`config.mk`:
```
export PLATFORM = asap7
export DESIGN_NAME = vdp_pattern_loader
export DESIGN_NICKNAME = d
export VERILOG_FILES = /design/src/rtl/vdp_pkg.sv /design/src/rtl/vdp_bus_writer.sv /design/src/rtl/vdp_pattern_loader.sv
export SDC_FILE = /design/constraint.sdc
export NUM_CORES = 1
export LEC_CHECK = 0
export BUFFER_PORTS_ARGS = -buffer_cell BUFx2_ASAP7_75t_R
export CORE_MARGIN = 2.5
export CORE_UTILIZATION = 51
export CORNER = BC
export DETAILED_ROUTE_END_ITERATION = 8
export PLACE_DENSITY = 0.74
export SLEW_MARGIN = 5
export SYNTH_ARGS = -nofsm -noshare
export SYNTH_HDL_FRONTEND = slang
export SYNTH_SLANG_ARGS = --single-unit
```
`constraint.sdc`:
```
# times in ps, capacitances in fF
create_clock -name clk_100 -period 800 [get_ports clk_100]
set_input_delay 40 -clock clk_100 [delete_from_list [all_inputs] [get_ports clk_100]]
set_output_delay 40 -clock clk_100 [all_outputs]
set_load 1 [all_outputs]
```
`src/rtl/vdp_pkg.sv`:
```
// Shared definitions for the VDP pattern loader and its bus writer.
//   VDP_DATA_PORT / VDP_CTRL_PORT : I/O addresses of the VDP data and control ports
//   loader_state_e                : loader states; the writer reuses IDLE/SETUP/STROBE/HOLD
//   vdp_entry_t                   : one table word {is_ctrl, data_byte}
//   entry_port()                  : maps a table word to its destination port
//   phase_cnt_w()                 : width of the write-phase down-counter
package vdp_pkg;

  localparam logic [7:0] VDP_DATA_PORT = 8'hBE;
  localparam logic [7:0] VDP_CTRL_PORT = 8'hBF;

  typedef enum logic [2:0] {
    IDLE   = 3'd0,
    FETCH  = 3'd1,
    WAIT   = 3'd2,
    SETUP  = 3'd3,
    STROBE = 3'd4,
    HOLD   = 3'd5,
    DONE   = 3'd6
  } loader_state_e;

  typedef struct packed {
    logic       is_ctrl;
    logic [7:0] data_byte;
  } vdp_entry_t;

  function automatic logic [7:0] entry_port(input vdp_entry_t e);
    return e.is_ctrl ? VDP_CTRL_PORT : VDP_DATA_PORT;
  endfunction

  // ceil(log2(max+1)), never less than one bit
  function automatic int phase_cnt_w(input int a, input int b, input int c);
    int m;
    m = a;
    if (b > m) m = b;
    if (c > m) m = c;
    return (m < 1) ? 1 : $clog2(m + 1);
  endfunction

endpackage

```
`src/rtl/vdp_bus_writer.sv`:
```
// Performs one VDP I/O write: SETUP (data driven, strobes high), STROBE
// (IORQ_L/WR_L low), HOLD (data driven, strobes high). All outputs are flops,
// so the strobes cannot glitch; reset clears them asynchronously.
//   clk_100, rst_L    : clock, async active-low reset
//   i_req             : one-cycle request; i_addr/i_data are captured with it
//   o_ack             : pulses during the last HOLD cycle
//   o_data_oe         : data bus driven (SETUP/STROBE/HOLD)
//   o_iorq_l, o_wr_l  : active-low write strobes
//   o_addr, o_data    : port address and write byte, held after the cycle
module vdp_bus_writer
  import vdp_pkg::*;
#(
  parameter int SETUP_CYC  = 4,
  parameter int STROBE_CYC = 20,
  parameter int HOLD_CYC   = 4
) (
  input  logic       clk_100,
  input  logic       rst_L,
  input  logic       i_req,
  input  logic [7:0] i_addr,
  input  logic [7:0] i_data,
  output logic       o_ack,
  output logic       o_data_oe,
  output logic       o_iorq_l,
  output logic       o_wr_l,
  output logic [7:0] o_addr,
  output logic [7:0] o_data
);

  localparam int CNT_W = phase_cnt_w(SETUP_CYC, STROBE_CYC, HOLD_CYC);
  localparam logic [CNT_W-1:0] CNT_ZERO  = {CNT_W{1'b0}};
  localparam logic [CNT_W-1:0] CNT_ONE   = CNT_W'(1);
  localparam logic [CNT_W-1:0] SETUP_LD  = CNT_W'(SETUP_CYC - 1);
  localparam logic [CNT_W-1:0] STROBE_LD = CNT_W'(STROBE_CYC - 1);
  localparam logic [CNT_W-1:0] HOLD_LD   = CNT_W'(HOLD_CYC - 1);

  loader_state_e    r_phase;
  logic [CNT_W-1:0] r_cnt;
  logic             r_ack;
  logic             r_oe;
  logic             r_iorq_l;
  logic             r_wr_l;
  logic [7:0]       r_addr;
  logic [7:0]       r_data;

  // Phase sequencer: the counter holds the remaining cycles of the current phase
  always_ff @(posedge clk_100 or negedge rst_L) begin
    if (!rst_L) begin
      r_phase  <= IDLE;
      r_cnt    <= CNT_ZERO;
      r_ack    <= 1'b0;
      r_oe     <= 1'b0;
      r_iorq_l <= 1'b1;
      r_wr_l   <= 1'b1;
      r_addr   <= 8'h00;
      r_data   <= 8'h00;
    end else begin
      r_ack <= 1'b0;
      case (r_phase)
        IDLE: begin
          if (i_req) begin
            r_addr  <= i_addr;
            r_data  <= i_data;
            r_oe    <= 1'b1;
            r_phase <= SETUP;
            r_cnt   <= SETUP_LD;
          end
        end
        SETUP: begin
          if (r_cnt == CNT_ZERO) begin
            r_phase  <= STROBE;
            r_cnt    <= STROBE_LD;
            r_iorq_l <= 1'b0;
            r_wr_l   <= 1'b0;
          end else begin
            r_cnt <= r_cnt - CNT_ONE;
          end
        end
        STROBE: begin
          if (r_cnt == CNT_ZERO) begin
            r_phase  <= HOLD;
            r_cnt    <= HOLD_LD;
            r_iorq_l <= 1'b1;
            r_wr_l   <= 1'b1;
            // a single-cycle HOLD is also the last one
            r_ack    <= (HOLD_CYC == 1);
          end else begin
            r_cnt <= r_cnt - CNT_ONE;
          end
        end
        HOLD: begin
          if (r_cnt == CNT_ZERO) begin
            r_phase <= IDLE;
            r_oe    <= 1'b0;
          end else begin
            r_cnt <= r_cnt - CNT_ONE;
            r_ack <= (r_cnt == CNT_ONE);
          end
        end
        default: begin
          r_phase  <= IDLE;
          r_oe     <= 1'b0;
          r_iorq_l <= 1'b1;
          r_wr_l   <= 1'b1;
        end
      endcase
    end
  end

  assign o_ack     = r_ack;
  assign o_data_oe = r_oe;
  assign o_iorq_l  = r_iorq_l;
  assign o_wr_l    = r_wr_l;
  assign o_addr    = r_addr;
  assign o_data    = r_data;

endmodule

```
`src/rtl/vdp_pattern_loader.sv`:
```
// Downloads tbl_len table entries to the VDP, one bus write per entry.
// Per entry: FETCH (tbl_rd), WAIT (table word arrives, handed to the writer),
// then the writer's SETUP/STROBE/HOLD cycle; 30 clocks with default timing.
//   clk_100, rst_L        : clock, async active-low reset
//   start, abort          : begin download / stop after the current write
//   tbl_len               : entry count, latched at start
//   tbl_addr, tbl_rd      : table read index and strobe
//   tbl_data              : {is_ctrl, byte}, valid the cycle after tbl_rd
//   addr_bus, data_bus    : VDP port and write byte (hold when idle)
//   data_oe               : data_bus driven
//   IORQ_L, WR_L, RD_L    : active-low bus strobes (RD_L always high)
//   busy, done            : download active / one-cycle completion pulse
module vdp_pattern_loader
  import vdp_pkg::*;
#(
  parameter int SETUP_CYC  = 4,
  parameter int STROBE_CYC = 20,
  parameter int HOLD_CYC   = 4
) (
  input  logic       clk_100,
  input  logic       rst_L,
  input  logic       start,
  input  logic       abort,
  input  logic [9:0] tbl_len,
  output logic [9:0] tbl_addr,
  output logic       tbl_rd,
  input  logic [8:0] tbl_data,
  output logic [7:0] addr_bus,
  output logic [7:0] data_bus,
  output logic       data_oe,
  output logic       IORQ_L,
  output logic       WR_L,
  output logic       RD_L,
  output logic       busy,
  output logic       done
);

  loader_state_e r_state;
  logic [9:0]    r_len;
  logic [9:0]    r_idx;
  logic          r_abort;
  logic          r_tbl_rd;
  logic [9:0]    r_tbl_addr;
  logic          r_req;
  logic          r_busy;
  logic          r_done;
  logic          r_rd_l;

  vdp_entry_t    w_entry;
  logic [9:0]    w_idx_nxt;
  logic          w_ack;

  assign w_entry   = tbl_data;
  // idx stops at tbl_len (max 1023), so this add never wraps in use
  assign w_idx_nxt = r_idx + 10'd1;

  vdp_bus_writer #(
    .SETUP_CYC  (SETUP_CYC),
    .STROBE_CYC (STROBE_CYC),
    .HOLD_CYC   (HOLD_CYC)
  ) u_writer (
    .clk_100   (clk_100),
    .rst_L     (rst_L),
    .i_req     (r_req),
    .i_addr    (entry_port(w_entry)),
    .i_data    (w_entry.data_byte),
    .o_ack     (w_ack),
    .o_data_oe (data_oe),
    .o_iorq_l  (IORQ_L),
    .o_wr_l    (WR_L),
    .o_addr    (addr_bus),
    .o_data    (data_bus)
  );

  // Download sequencer; outputs are registered for the state being entered
  always_ff @(posedge clk_100 or negedge rst_L) begin
    if (!rst_L) begin
      r_state    <= IDLE;
      r_len      <= 10'd0;
      r_idx      <= 10'd0;
      r_abort    <= 1'b0;
      r_tbl_rd   <= 1'b0;
      r_tbl_addr <= 10'd0;
      r_req      <= 1'b0;
      r_busy     <= 1'b0;
      r_done     <= 1'b0;
      r_rd_l     <= 1'b1;
    end else begin
      r_rd_l <= 1'b1;
      case (r_state)
        IDLE: begin
          // abort is ignored here, so start wins when both are high
          if (start) begin
            r_len   <= tbl_len;
            r_idx   <= 10'd0;
            r_abort <= 1'b0;
            r_busy  <= 1'b1;
            if (tbl_len == 10'd0) begin
              r_state <= DONE;
              r_done  <= 1'b1;
            end else begin
              r_state    <= FETCH;
              r_tbl_rd   <= 1'b1;
              r_tbl_addr <= 10'd0;
            end
          end
        end
        FETCH: begin
          r_tbl_rd <= 1'b0;
          r_req    <= 1'b1;
          r_state  <= WAIT;
          if (abort) r_abort <= 1'b1;
        end
        WAIT: begin
          // the writer captures tbl_data on this edge
          r_req   <= 1'b0;
          r_state <= SETUP;
          if (abort) r_abort <= 1'b1;
        end
        SETUP, STROBE, HOLD: begin
          // the writer times the phases; wait here for its ack
          if (w_ack) begin
            r_idx <= w_idx_nxt;
            if ((w_idx_nxt == r_len) || r_abort || abort) begin
              r_state <= DONE;
              r_done  <= 1'b1;
            end else begin
              r_state    <= FETCH;
              r_tbl_rd   <= 1'b1;
              r_tbl_addr <= w_idx_nxt;
              r_abort    <= 1'b0;
            end
          end else if (abort) begin
            r_abort <= 1'b1;
          end
        end
        DONE: begin
          r_done  <= 1'b0;
          r_busy  <= 1'b0;
          r_abort <= 1'b0;
          r_state <= IDLE;
        end
        default: begin
          r_state  <= IDLE;
          r_tbl_rd <= 1'b0;
          r_req    <= 1'b0;
          r_busy   <= 1'b0;
          r_done   <= 1'b0;
        end
      endcase
    end
  end

  assign tbl_rd   = r_tbl_rd;
  assign tbl_addr = r_tbl_addr;
  assign busy     = r_busy;
  assign done     = r_done;
  assign RD_L     = r_rd_l;

endmodule

```
==> flow_summary.toml, run 1 <==
[critical_path]
cp-start-kind = "flip-flop"
cp-startpoint = "r_idx[1]$_DFFE_PN0P_"
rr_startpoint = "r_idx[1]$_DFFE_PN0P_"
crit_path_max_incr_delay_ps = 66
crit_family = "simple AND/OR/NAND/NOR gates"
cp-end-kind = "flip-flop"
cp_data_required_time_ps = 830
crit_fanout = 16
path_buf_inv = 0
arrival_ps = 348
crit_slowest_cell = "DFFASRHQNx1"
critPathKind = "flip-flop to flip-flop"
path_cells = "OR5x2, OR3x1, XOR2x2, AO221x1, AND5x2, OAI22x1, OAI21x1"

[die]
coreArea_um2 = 92.36
initial_utilization = 0.5358
die_width_um = 14.85
dieArea_um2 = 220.5
row_count = 35
die_y_um = 14.85
io-pin-count = 56

[timing]
tightest_slew_ps = 194.2
fin_crit_sh = 0.3965
slew_viol_final = 0
finalSetupViolCount = 0
setup_ws_ps = 482.8
hold_violations = 0
relSlewSlack = 0.3930
rsz0062_at_grt = "false"
max_freq_mhz = 3153
finalSetupTns_ps = 0
finClkSkew_ps = 4.377
min_period_ps = 317.2

[clock_tree]
cts_setup_buffers = 0
insertion_delay_ps = 45
clkSlewWorstSetupHoldPaths_ps = 22
ctsHoldBuffers = 0
clock_path_buffers = 2
cts_tree = "done"
post_cts_resized = 0
cts-root-buf = "BUFx2"
htree_levels = 3
cts_buffers = 9
clock-sinks = 59

[drt]
detail-route-antenna-nets = 0
drtIter0Drc = 63
dr_total_vias = 3381
wl_m3_um = 464
highest_layer = "M5"
m2_length_um = 371
vias_per_cell = 6.552
drt_drc_violations_left = 0
dr_wl_m4_um = 100
firstDrtPassIters = 4
wl_per_cell_um = 1.891
wl_um = 976

[final_layout]
final_common_cell = "BUFx2"
syn_to_final_growth_pct = 16.06
drive_gt1_frac = 0.3004
fin_nets = 464
final_cell_mix = "63 x BUFx2, 60 x TIEHIx1, 59 x DFFASRHQNx1"
diodes = 0

[placement]
place_hpwl_um = 772.5
globalplace.congestion = 0.5476
numPortBuffers = 53
place_ws_ps = 488.6

[synthesis]
syn_area_per_cell_um2 = 0.1430
synth_compound_area_frac = 0.2036
ys_seq_area_frac = 0.4520
synthSimpleGateAreaFrac = 0.1871
synth_xor_xnor_area_share = 0.06836
syn_inst = 346
syn_area_um2 = 49.49
synth_flop_cell = "DFFASRHQNx1"
synth_cell_types = 36
synthAdderAreaFrac = 0
synth_warnings = 1
synth_seq_cells = 59
async_flop_share = 1.000
synth_comb_area_leader = "compound AO/OA/AOI/OAI gates"

[grt]
grt_pass1_wl_mm = 1.572
grt_pass1_vias = 3107
grt_usage = 0.05400
grt_max_degree = 60
grt-ovfl-total = 0

[pwr]
p_switching_uw = 187.9
internal-power_uw = 321.6
combPwrFrac = 0.443
clkPwrFrac = 0.177
ir_drop_mv = 2.166
power_leakage_uw = 0.02799
p_sw_frac = 0.3688
pwr-share-seq = 0.381
powerDensity_mw_per_mm2 = 8872

[min_path]
holdCritPathClass = "input pin to flip-flop"
hold_start = "tbl_data[1]"

[run_status]
status = "completed"

[flow_run]
maxCapViolCount = 0
-- metal layers --
layer	up-vias	global-route usage
M5	0	0.01797
M2	1895	0.1129
M7	-	0
M1	1293	-
M3	157	0.1026
M4	36	0.03112
M6	0	0
-- power by group through the flow --
| stage | Clock, uW | Sequential [uW] | Combinational (uW) |
|---|---|---|---|
| after floorplan | 0 | 181 | 206 |
| after CTS | 91.2 | 194 | 227 |
| after detailed placement | 0 | 197 | 226 |
| after global routing | 95.2 | 197 | 238 |
| final | 90.1 | 194 | 225 |
| after global placement | 0 | 197 | 224 |
-- logic make-up after synthesis --
logic type	Yosys count
and+or+nand+nor	98
AOI/OAI and AO/OA	92
buffers and inverters	74
DFF	59
xor gates and xnor gates	21
other	2
-- synthesized netlist by cell type (2+ instances only) --
library cell   n  area [um^2]
OA21x2        10        1.021
AOI21x1        4       0.4666
OR2x2          8       0.6998
NAND2x1        8       0.6998
OR4x2          2       0.2333
AO21x1        39        3.412
OR3x1          8       0.6998
AO32x1         2       0.2333
NOR2x1        21        1.837
BUFx3          3       0.2624
AND3x1        13        1.137
DFFASRHQNx1   59        22.37
AO221x1        5       0.7290
OAI21x1       13        1.516
OAI22x1        8        1.166
BUFx6f         3       0.4374
OR4x1         14        1.429
OA211x2        5       0.5832
AND2x2        14        1.225
AOI211x1       3       0.5249
INVx1         46        2.012
BUFx2         22        1.604
XOR2x2         2       0.3208
AND4x1         5       0.5103
XNOR2x2       18        2.887
-- cell type report --
class	count	area, um^2
fillers	522	34.93
tie cells	61	2.668
multi-input cells	211	22.72
clock buffers	14	1.604
inverters	46	2.012
flip-flops and latches	59	22.37
clock inverters	2	0.1604
well taps	70	2.041
repair buffers	53	3.864
-- per-stage QoR --
stage | utilization | power, uW | cells | hold slack [ps] | instance area (um^2)
CTS | 0.6218 | 511.9 | 516 | 3.953 | 57.43
floorplan | - | 386.4 | 405 | 14.21 | 52.07
detailed placement | 0.6027 | 423.2 | 500 | 38.31 | 55.67
global route | 0.6218 | 529.7 | 516 | 1.724 | 57.43
finish | 0.6218 | 509.5 | 516 | 5.816 | 57.43
global placement | 0.6027 | 420.6 | 500 | 38.05 | 55.67
-- registers in the layout (all words and copies together), names as in the netlist, 2 cells and up --
register          cells
u_writer.o_data       8
r_state               3
u_writer.o_addr       2
u_writer.r_phase      3
r_idx                10
r_len                10
u_writer.r_cnt        5
tbl_addr             10
-- worst paths after layout --
check                                                      end  slack (ps)  cells past startpoint
worst min-delay path            u_writer.o_data[1]$_DFFE_PN0P_           6                      2
worst max register to register         tbl_addr[7]$_DFFE_PN0P_         483                      7
worst min register to register         tbl_addr[4]$_DFFE_PN0P_          39                      1
min in group asynchronous                    r_req$_DFFE_PN0N_          32                      1
worst max-delay path                   tbl_addr[7]$_DFFE_PN0P_         483                      7
max in group asynchronous        u_writer.o_iorq_l$_DFFE_PN1P_         701                      1
No activity file was read; power rests on OpenSTA's default activity.
==> run 2, diff against run 1 <==
- clock period: 800 -> 330 ps (I/O delays scaled with it)
==> run 2 against run 1 <==
Against the previous run: fmax up 3.3%; cell area increased by 5.6%; power up 140%; global-route usage up 0.33 points; wire length grew 6.8%; critical path depth stayed put; final cell count rose by 8.5%; combinational power rose by 150%; worst hold slack lost 4.1 ps.
==> flow_summary.toml, run 2 (synthesis results as in run 1) <==
[run_status]
status = "completed"

[clock_tree]
cts_tree = "done"
clock-sinks = 59
ctsHoldBuffers = 37
cts_setup_buffers = 0
clock_path_buffers = 2
cts-root-buf = "BUFx2"
clkSlewWorstSetupHoldPaths_ps = 22
post_cts_resized = 0
htree_levels = 3
insertion_delay_ps = 45
cts_buffers = 9

[critical_path]
arrival_ps = 337
r2r_cells = 7
cp-start-kind = "flip-flop"
cp_data_required_time_ps = 360
critPathKind = "flip-flop to flip-flop"
r2r_end = "tbl_addr[8]$_DFFE_PN0P_"
rr_startpoint = "r_idx[3]$_DFFE_PN0P_"
r2r_slack_ps = 23
cp-end-kind = "flip-flop"
crit_fanout = 16

[grt]
grt_usage = 0.05727
grt_max_degree = 42
grt_pass1_wl_mm = 1.683
grt-ovfl-total = 0
grt_pass1_vias = 3350

[timing]
relSlewSlack = 0.5511
min_period_ps = 306.9
rsz0062_at_grt = "false"
hold_violations = 0
hold_slack_ps = 1.722
finClkSkew_ps = 3.775
max_freq_mhz = 3258
tightest_slew_ps = 143.6
finalSetupViolCount = 0
finalSetupTns_ps = 0
setup_ws_ps = 23.07
fin_crit_sh = 0.9301
slew_viol_final = 0

[placement]
place_hpwl_um = 773.1
globalplace.congestion = 0.5501
numPortBuffers = 53
place_ws_ps = 31.16

[die]
die_width_um = 14.85
io-pin-count = 56
initial_utilization = 0.5358
die_y_um = 14.85
coreArea_um2 = 92.36
row_count = 35
dieArea_um2 = 220.5

[pwr]
powerDensity_mw_per_mm2 = 20530
power_leakage_uw = 0.03046
ir_drop_mv = 4.976

[final_layout]
drive_gt1_frac = 0.3633
regArea_um2 = 22.37
fin_nets = 508
final_common_cell = "BUFx2"
diodes = 0
fill_cells = 479
multi_input_area_um2 = 22.72
final_cell_mix = "102 x BUFx2, 60 x TIEHIx1, 59 x DFFASRHQNx1"
syn_to_final_growth_pct = 22.60

[drt]
wl_per_cell_um = 1.861
wl_mm = 1.042
dr_total_vias = 3667
drt_drc_violations_left = 0
firstDrtPassIters = 4
drtIter0Drc = 116
dr_wl_m4_um = 110
detail-route-antenna-nets = 0
m2_length_um = 379
vias_per_cell = 6.548
highest_layer = "M5"
wl_m3_um = 520

[min_path]
hold_start = "start"
holdPathEnd = "r_len[7]$_DFFE_PN0P_"
holdCritPathClass = "input pin to flip-flop"
hold_path_depth = 3

[flow_run]
maxCapViolCount = 0
==> run 2: per-stage QoR <==
stage | instance area, um^2 | std cells | util | power, uW
floorplan | 52.07 | 405 | - | 936.8
global placement | 56.28 | 507 | 0.6093 | 1023
detailed placement | 56.28 | 507 | 0.6093 | 1030
CTS | 60.67 | 560 | 0.6568 | 1245
global route | 60.67 | 560 | 0.6568 | 1291
finish | 60.67 | 560 | 0.6568 | 1245
==> run 2: critical path, cell delays in order (launching register included) <==
cell,delay (ps)
DFFASRHQNx1,55
OR5x2,50
OR3x1,30
XOR2x2,27
AO221x1,22
AND5x2,46
OAI22x1,39
OAI21x1,16
==> run 2: layout make-up <==
cell class / count / area share
Sequential cell: 59 / 0.3687
Timing Repair Buffer: 97 / 0.1182
Tie cell: 61 / 0.04398
Multi-Input combinational cell: 211 / 0.3744
Inverter: 46 / 0.03317
Clock buffer: 16 / 0.02788
Tap cell: 70 / 0.03365
==> run 2: worst max path at each step <==
stage	from	to	slack, ps	cells after the start
2_1_floorplan	r_idx[2]$_DFFE_PN0P_	tbl_addr[0]$_DFFE_PN0P_	58	9
3_3_place_gp	r_idx[3]$_DFFE_PN0P_	tbl_addr[9]$_DFFE_PN0P_	36	7
3_5_place_dp	r_idx[3]$_DFFE_PN0P_	tbl_addr[8]$_DFFE_PN0P_	31	7
4_1_cts	r_idx[3]$_DFFE_PN0P_	tbl_addr[8]$_DFFE_PN0P_	28	7
5_1_grt	r_idx[3]$_DFFE_PN0P_	tbl_addr[8]$_DFFE_PN0P_	19	7
6_report	r_idx[3]$_DFFE_PN0P_	tbl_addr[8]$_DFFE_PN0P_	23	7
==> run 2: power breakdown <==
part / switching [uW] / internal (uW)
registers: 103 / 369
clock network: 96.3 / 115
logic: 258 / 304
==> run 2: per-layer routing <==
layer	track usage	vias up
M7	0	-
M6	0	0
M5	0.01726	0
M4	0.02588	38
M3	0.1133	228
M2	0.1224	2021
M1	-	1380
==> run 3, diff against run 2 <==
- CORE_ASPECT_RATIO: not set -> 2
- PLACE_DENSITY: 0.74 -> 0.73
- SYNTH_HIERARCHICAL: not set -> 1
- SYNTH_MINIMUM_KEEP_SIZE: not set -> 0
==> run 3 against run 2 <==
Against the previous run: non-clock buffer count is 1 higher; cell area is 13% higher; fmax is 8.6% higher; die area is 12% higher; worst setup slack better by 24 ps; via count is 7.2% higher; clock power is 2% lower; critical endpoint is now tbl_addr[1]$_DFFE_PN0P_; highest routed layer unchanged.
==> flow_summary.toml, run 3 <==
[die]
io-pin-count = 56
coreArea_um2 = 107.1
die_width_um = 12.41
row_count = 54
initial_utilization = 0.5230
dieArea_um2 = 245.9
die_y_um = 19.82

[pwr]
power_leakage_uw = 0.03174
powerDensity_mw_per_mm2 = 22220
ir_drop_mv = 4.422

[final_layout]
drive_gt1_frac = 0.3467
final_common_cell = "BUFx2"
design_area_um2 = 68.63
fin_nets = 566
syn_to_final_growth_pct = 22.55
final_cell_mix = "93 x BUFx2, 72 x TIEHIx1, 65 x DFFASRHQNx1"
diodes = 0
fill_cells = 570

[critical_path]
critPathKind = "flip-flop to flip-flop"
crit_path_max_incr_delay_ps = 63
arrival_ps = 316
cp_data_required_time_ps = 364
r2r_slack_ps = 47
r2r_cells = 7
cp-start-kind = "flip-flop"
cpMostUsedCell = "AND4x2"
crit_fanout = 15
path_cells = "OR5x1, OR3x2, AND4x2, OAI21x1, OA31x2, AND4x2, AO21x1"
crit_slowest_cell = "DFFASRHQNx1"
cp-end-kind = "flip-flop"

[timing]
tightest_slew_ps = 133.3
min_period_ps = 282.6
fin_crit_sh = 0.8564
slew_viol_final = 0
relSlewSlack = 0.5834
finClkSkew_ps = 3.347
rsz0062_at_grt = "false"
max_freq_mhz = 3538
finalSetupTns_ps = 0
finalSetupViolCount = 0
setup_ws_ps = 47.38
hold_violations = 0

[clock_tree]
insertion_delay_ps = 48
cts_buffers = 9
cts_tree = "done"
cts-root-buf = "BUFx4"
cts_setup_buffers = 0
clock-sinks = 65
clkSlewWorstSetupHoldPaths_ps = 19
htree_levels = 3
clock_path_buffers = 2

[synthesis]
synth_seq_cells = 65
syn_area_um2 = 56.00
synth.most_common_cell = "DFFASRHQNx1"
async_flop_share = 1.000
synth_cell_types = 45
syn_inst = 390
synth_common_cells = "65 x DFFASRHQNx1, 59 x INVx1, 43 x AO21x1, 33 x NOR2x1, 15 x OA21x2"
yosys.area.top_type_share = 0.4400
synth_warnings = 33
syn_area_per_cell_um2 = 0.1436
synth_top_cells_by_area = "DFFASRHQNx1 44%, AO21x1 6.7%, NOR2x1 5.2%, INVx1 4.6%, XNOR2x2 3.2%"
ys_seq_area_frac = 0.4400
synth_flop_cell = "DFFASRHQNx1"
synth_largest_area_cell = "DFFASRHQNx1"

[grt]
grt_max_degree = 41
grt_pass1_wl_mm = 1.853
grt_usage = 0.05842
grt_pass1_vias = 3812
grt-ovfl-total = 0

[drt]
wl_mm = 1.157
detail-route-antenna-nets = 0
dr_total_vias = 3932
drt_drc_violations_left = 0
firstDrtPassIters = 4
drtIter0Drc = 112
wl_per_cell_um = 1.764
vias_per_cell = 5.994

[placement]
placed_area_um2 = 64.02
numPortBuffers = 54
place_ws_ps = 52.64
place_hpwl_um = 885.5
globalplace.congestion = 0.5433

[flow_run]
maxCapViolCount = 0

[run_status]
status = "completed"

[min_path]
holdCritPathClass = "input pin to asynchronous set/reset pin"
## run 3: worst paths after layout
check | start | end
setup reg to reg | r_idx[2]$_DFFE_PN0P_ | tbl_addr[1]$_DFFE_PN0P_
setup / recovery | r_idx[2]$_DFFE_PN0P_ | tbl_addr[1]$_DFFE_PN0P_
max in group asynchronous | rst_L | u_writer/o_addr[7]$_DFFE_PN0P_
hold reg to reg | done$_DFFE_PN0P_ | done$_DFFE_PN0P_
hold / removal | rst_L | done$_DFFE_PN0P_
min in group clk_100 | tbl_data[5] | u_writer/o_data[5]$_DFFE_PN0P_
## run 3: power breakdown
group	switching, uW	internal (uW)	total [uW]
Clock	127	80.1	207
Sequential	113	406	519
Combinational	410	389	798
## run 3: critical path: cells and delay by family (launching register included)
family / cells / cell delay, ps
AND/OR/NAND/NOR: 4 / 141
AO/OA/AOI/OAI: 3 / 63
flip-flops: 1 / 63
## run 3: area by class of cell
cell class	instances	area [um^2]	share of cell area
Multi-Input combinational cell	237	26.08	0.3801
Sequential cell	65	24.64	0.3590
Timing Repair Buffer	98	7.217	0.1052
Tie cell	73	3.193	0.04653
Tap cell	108	3.149	0.04589
Inverter	59	2.581	0.03760
Clock buffer	9	0.9185	0.01338
Clock inverter	7	0.8456	0.01232
## run 3: kinds of logic after synthesis
| group | share of synthesized area |
|---|---|
| AOI/OAI and AO/OA | 0.2270 |
| buffers and inverters | 0.09190 |
| and+or+nand+nor | 0.1841 |
| DFF | 0.4400 |
| other | 0.002343 |
| xor gates and xnor gates | 0.05467 |
## run 3: timing repair
item                                   4_1_cts  5_1_grt
gates resized for setup                      0        0
hold buffers                                39        0
endpoints found under the hold margin       57        0
## run 3: layer usage
metal | part of all wire | wire (um) | track usage | up-vias
M7 | 0 | 0 | 0 | -
M6 | 0 | 0 | 0 | 0
M5 | 0.035 | 41 | 0.01973 | 0
M4 | 0.11 | 123 | 0.03177 | 32
M3 | 0.55 | 633 | 0.1327 | 206
M2 | 0.31 | 357 | 0.09832 | 2147
M1 | - | - | - | 1547
## run 3: stage by stage
stage          utilization  total power [uW]  std cells  hold slack, ps
2_1_floorplan            -              1199        460          -9.292
3_3_place_gp        0.5979              1299        601           31.32
3_5_place_dp        0.5979              1311        601           31.51
4_1_cts             0.6409              1526        656           1.678
5_1_grt             0.6409              1582        656           1.142
6_report            0.6409              1525        656           2.526
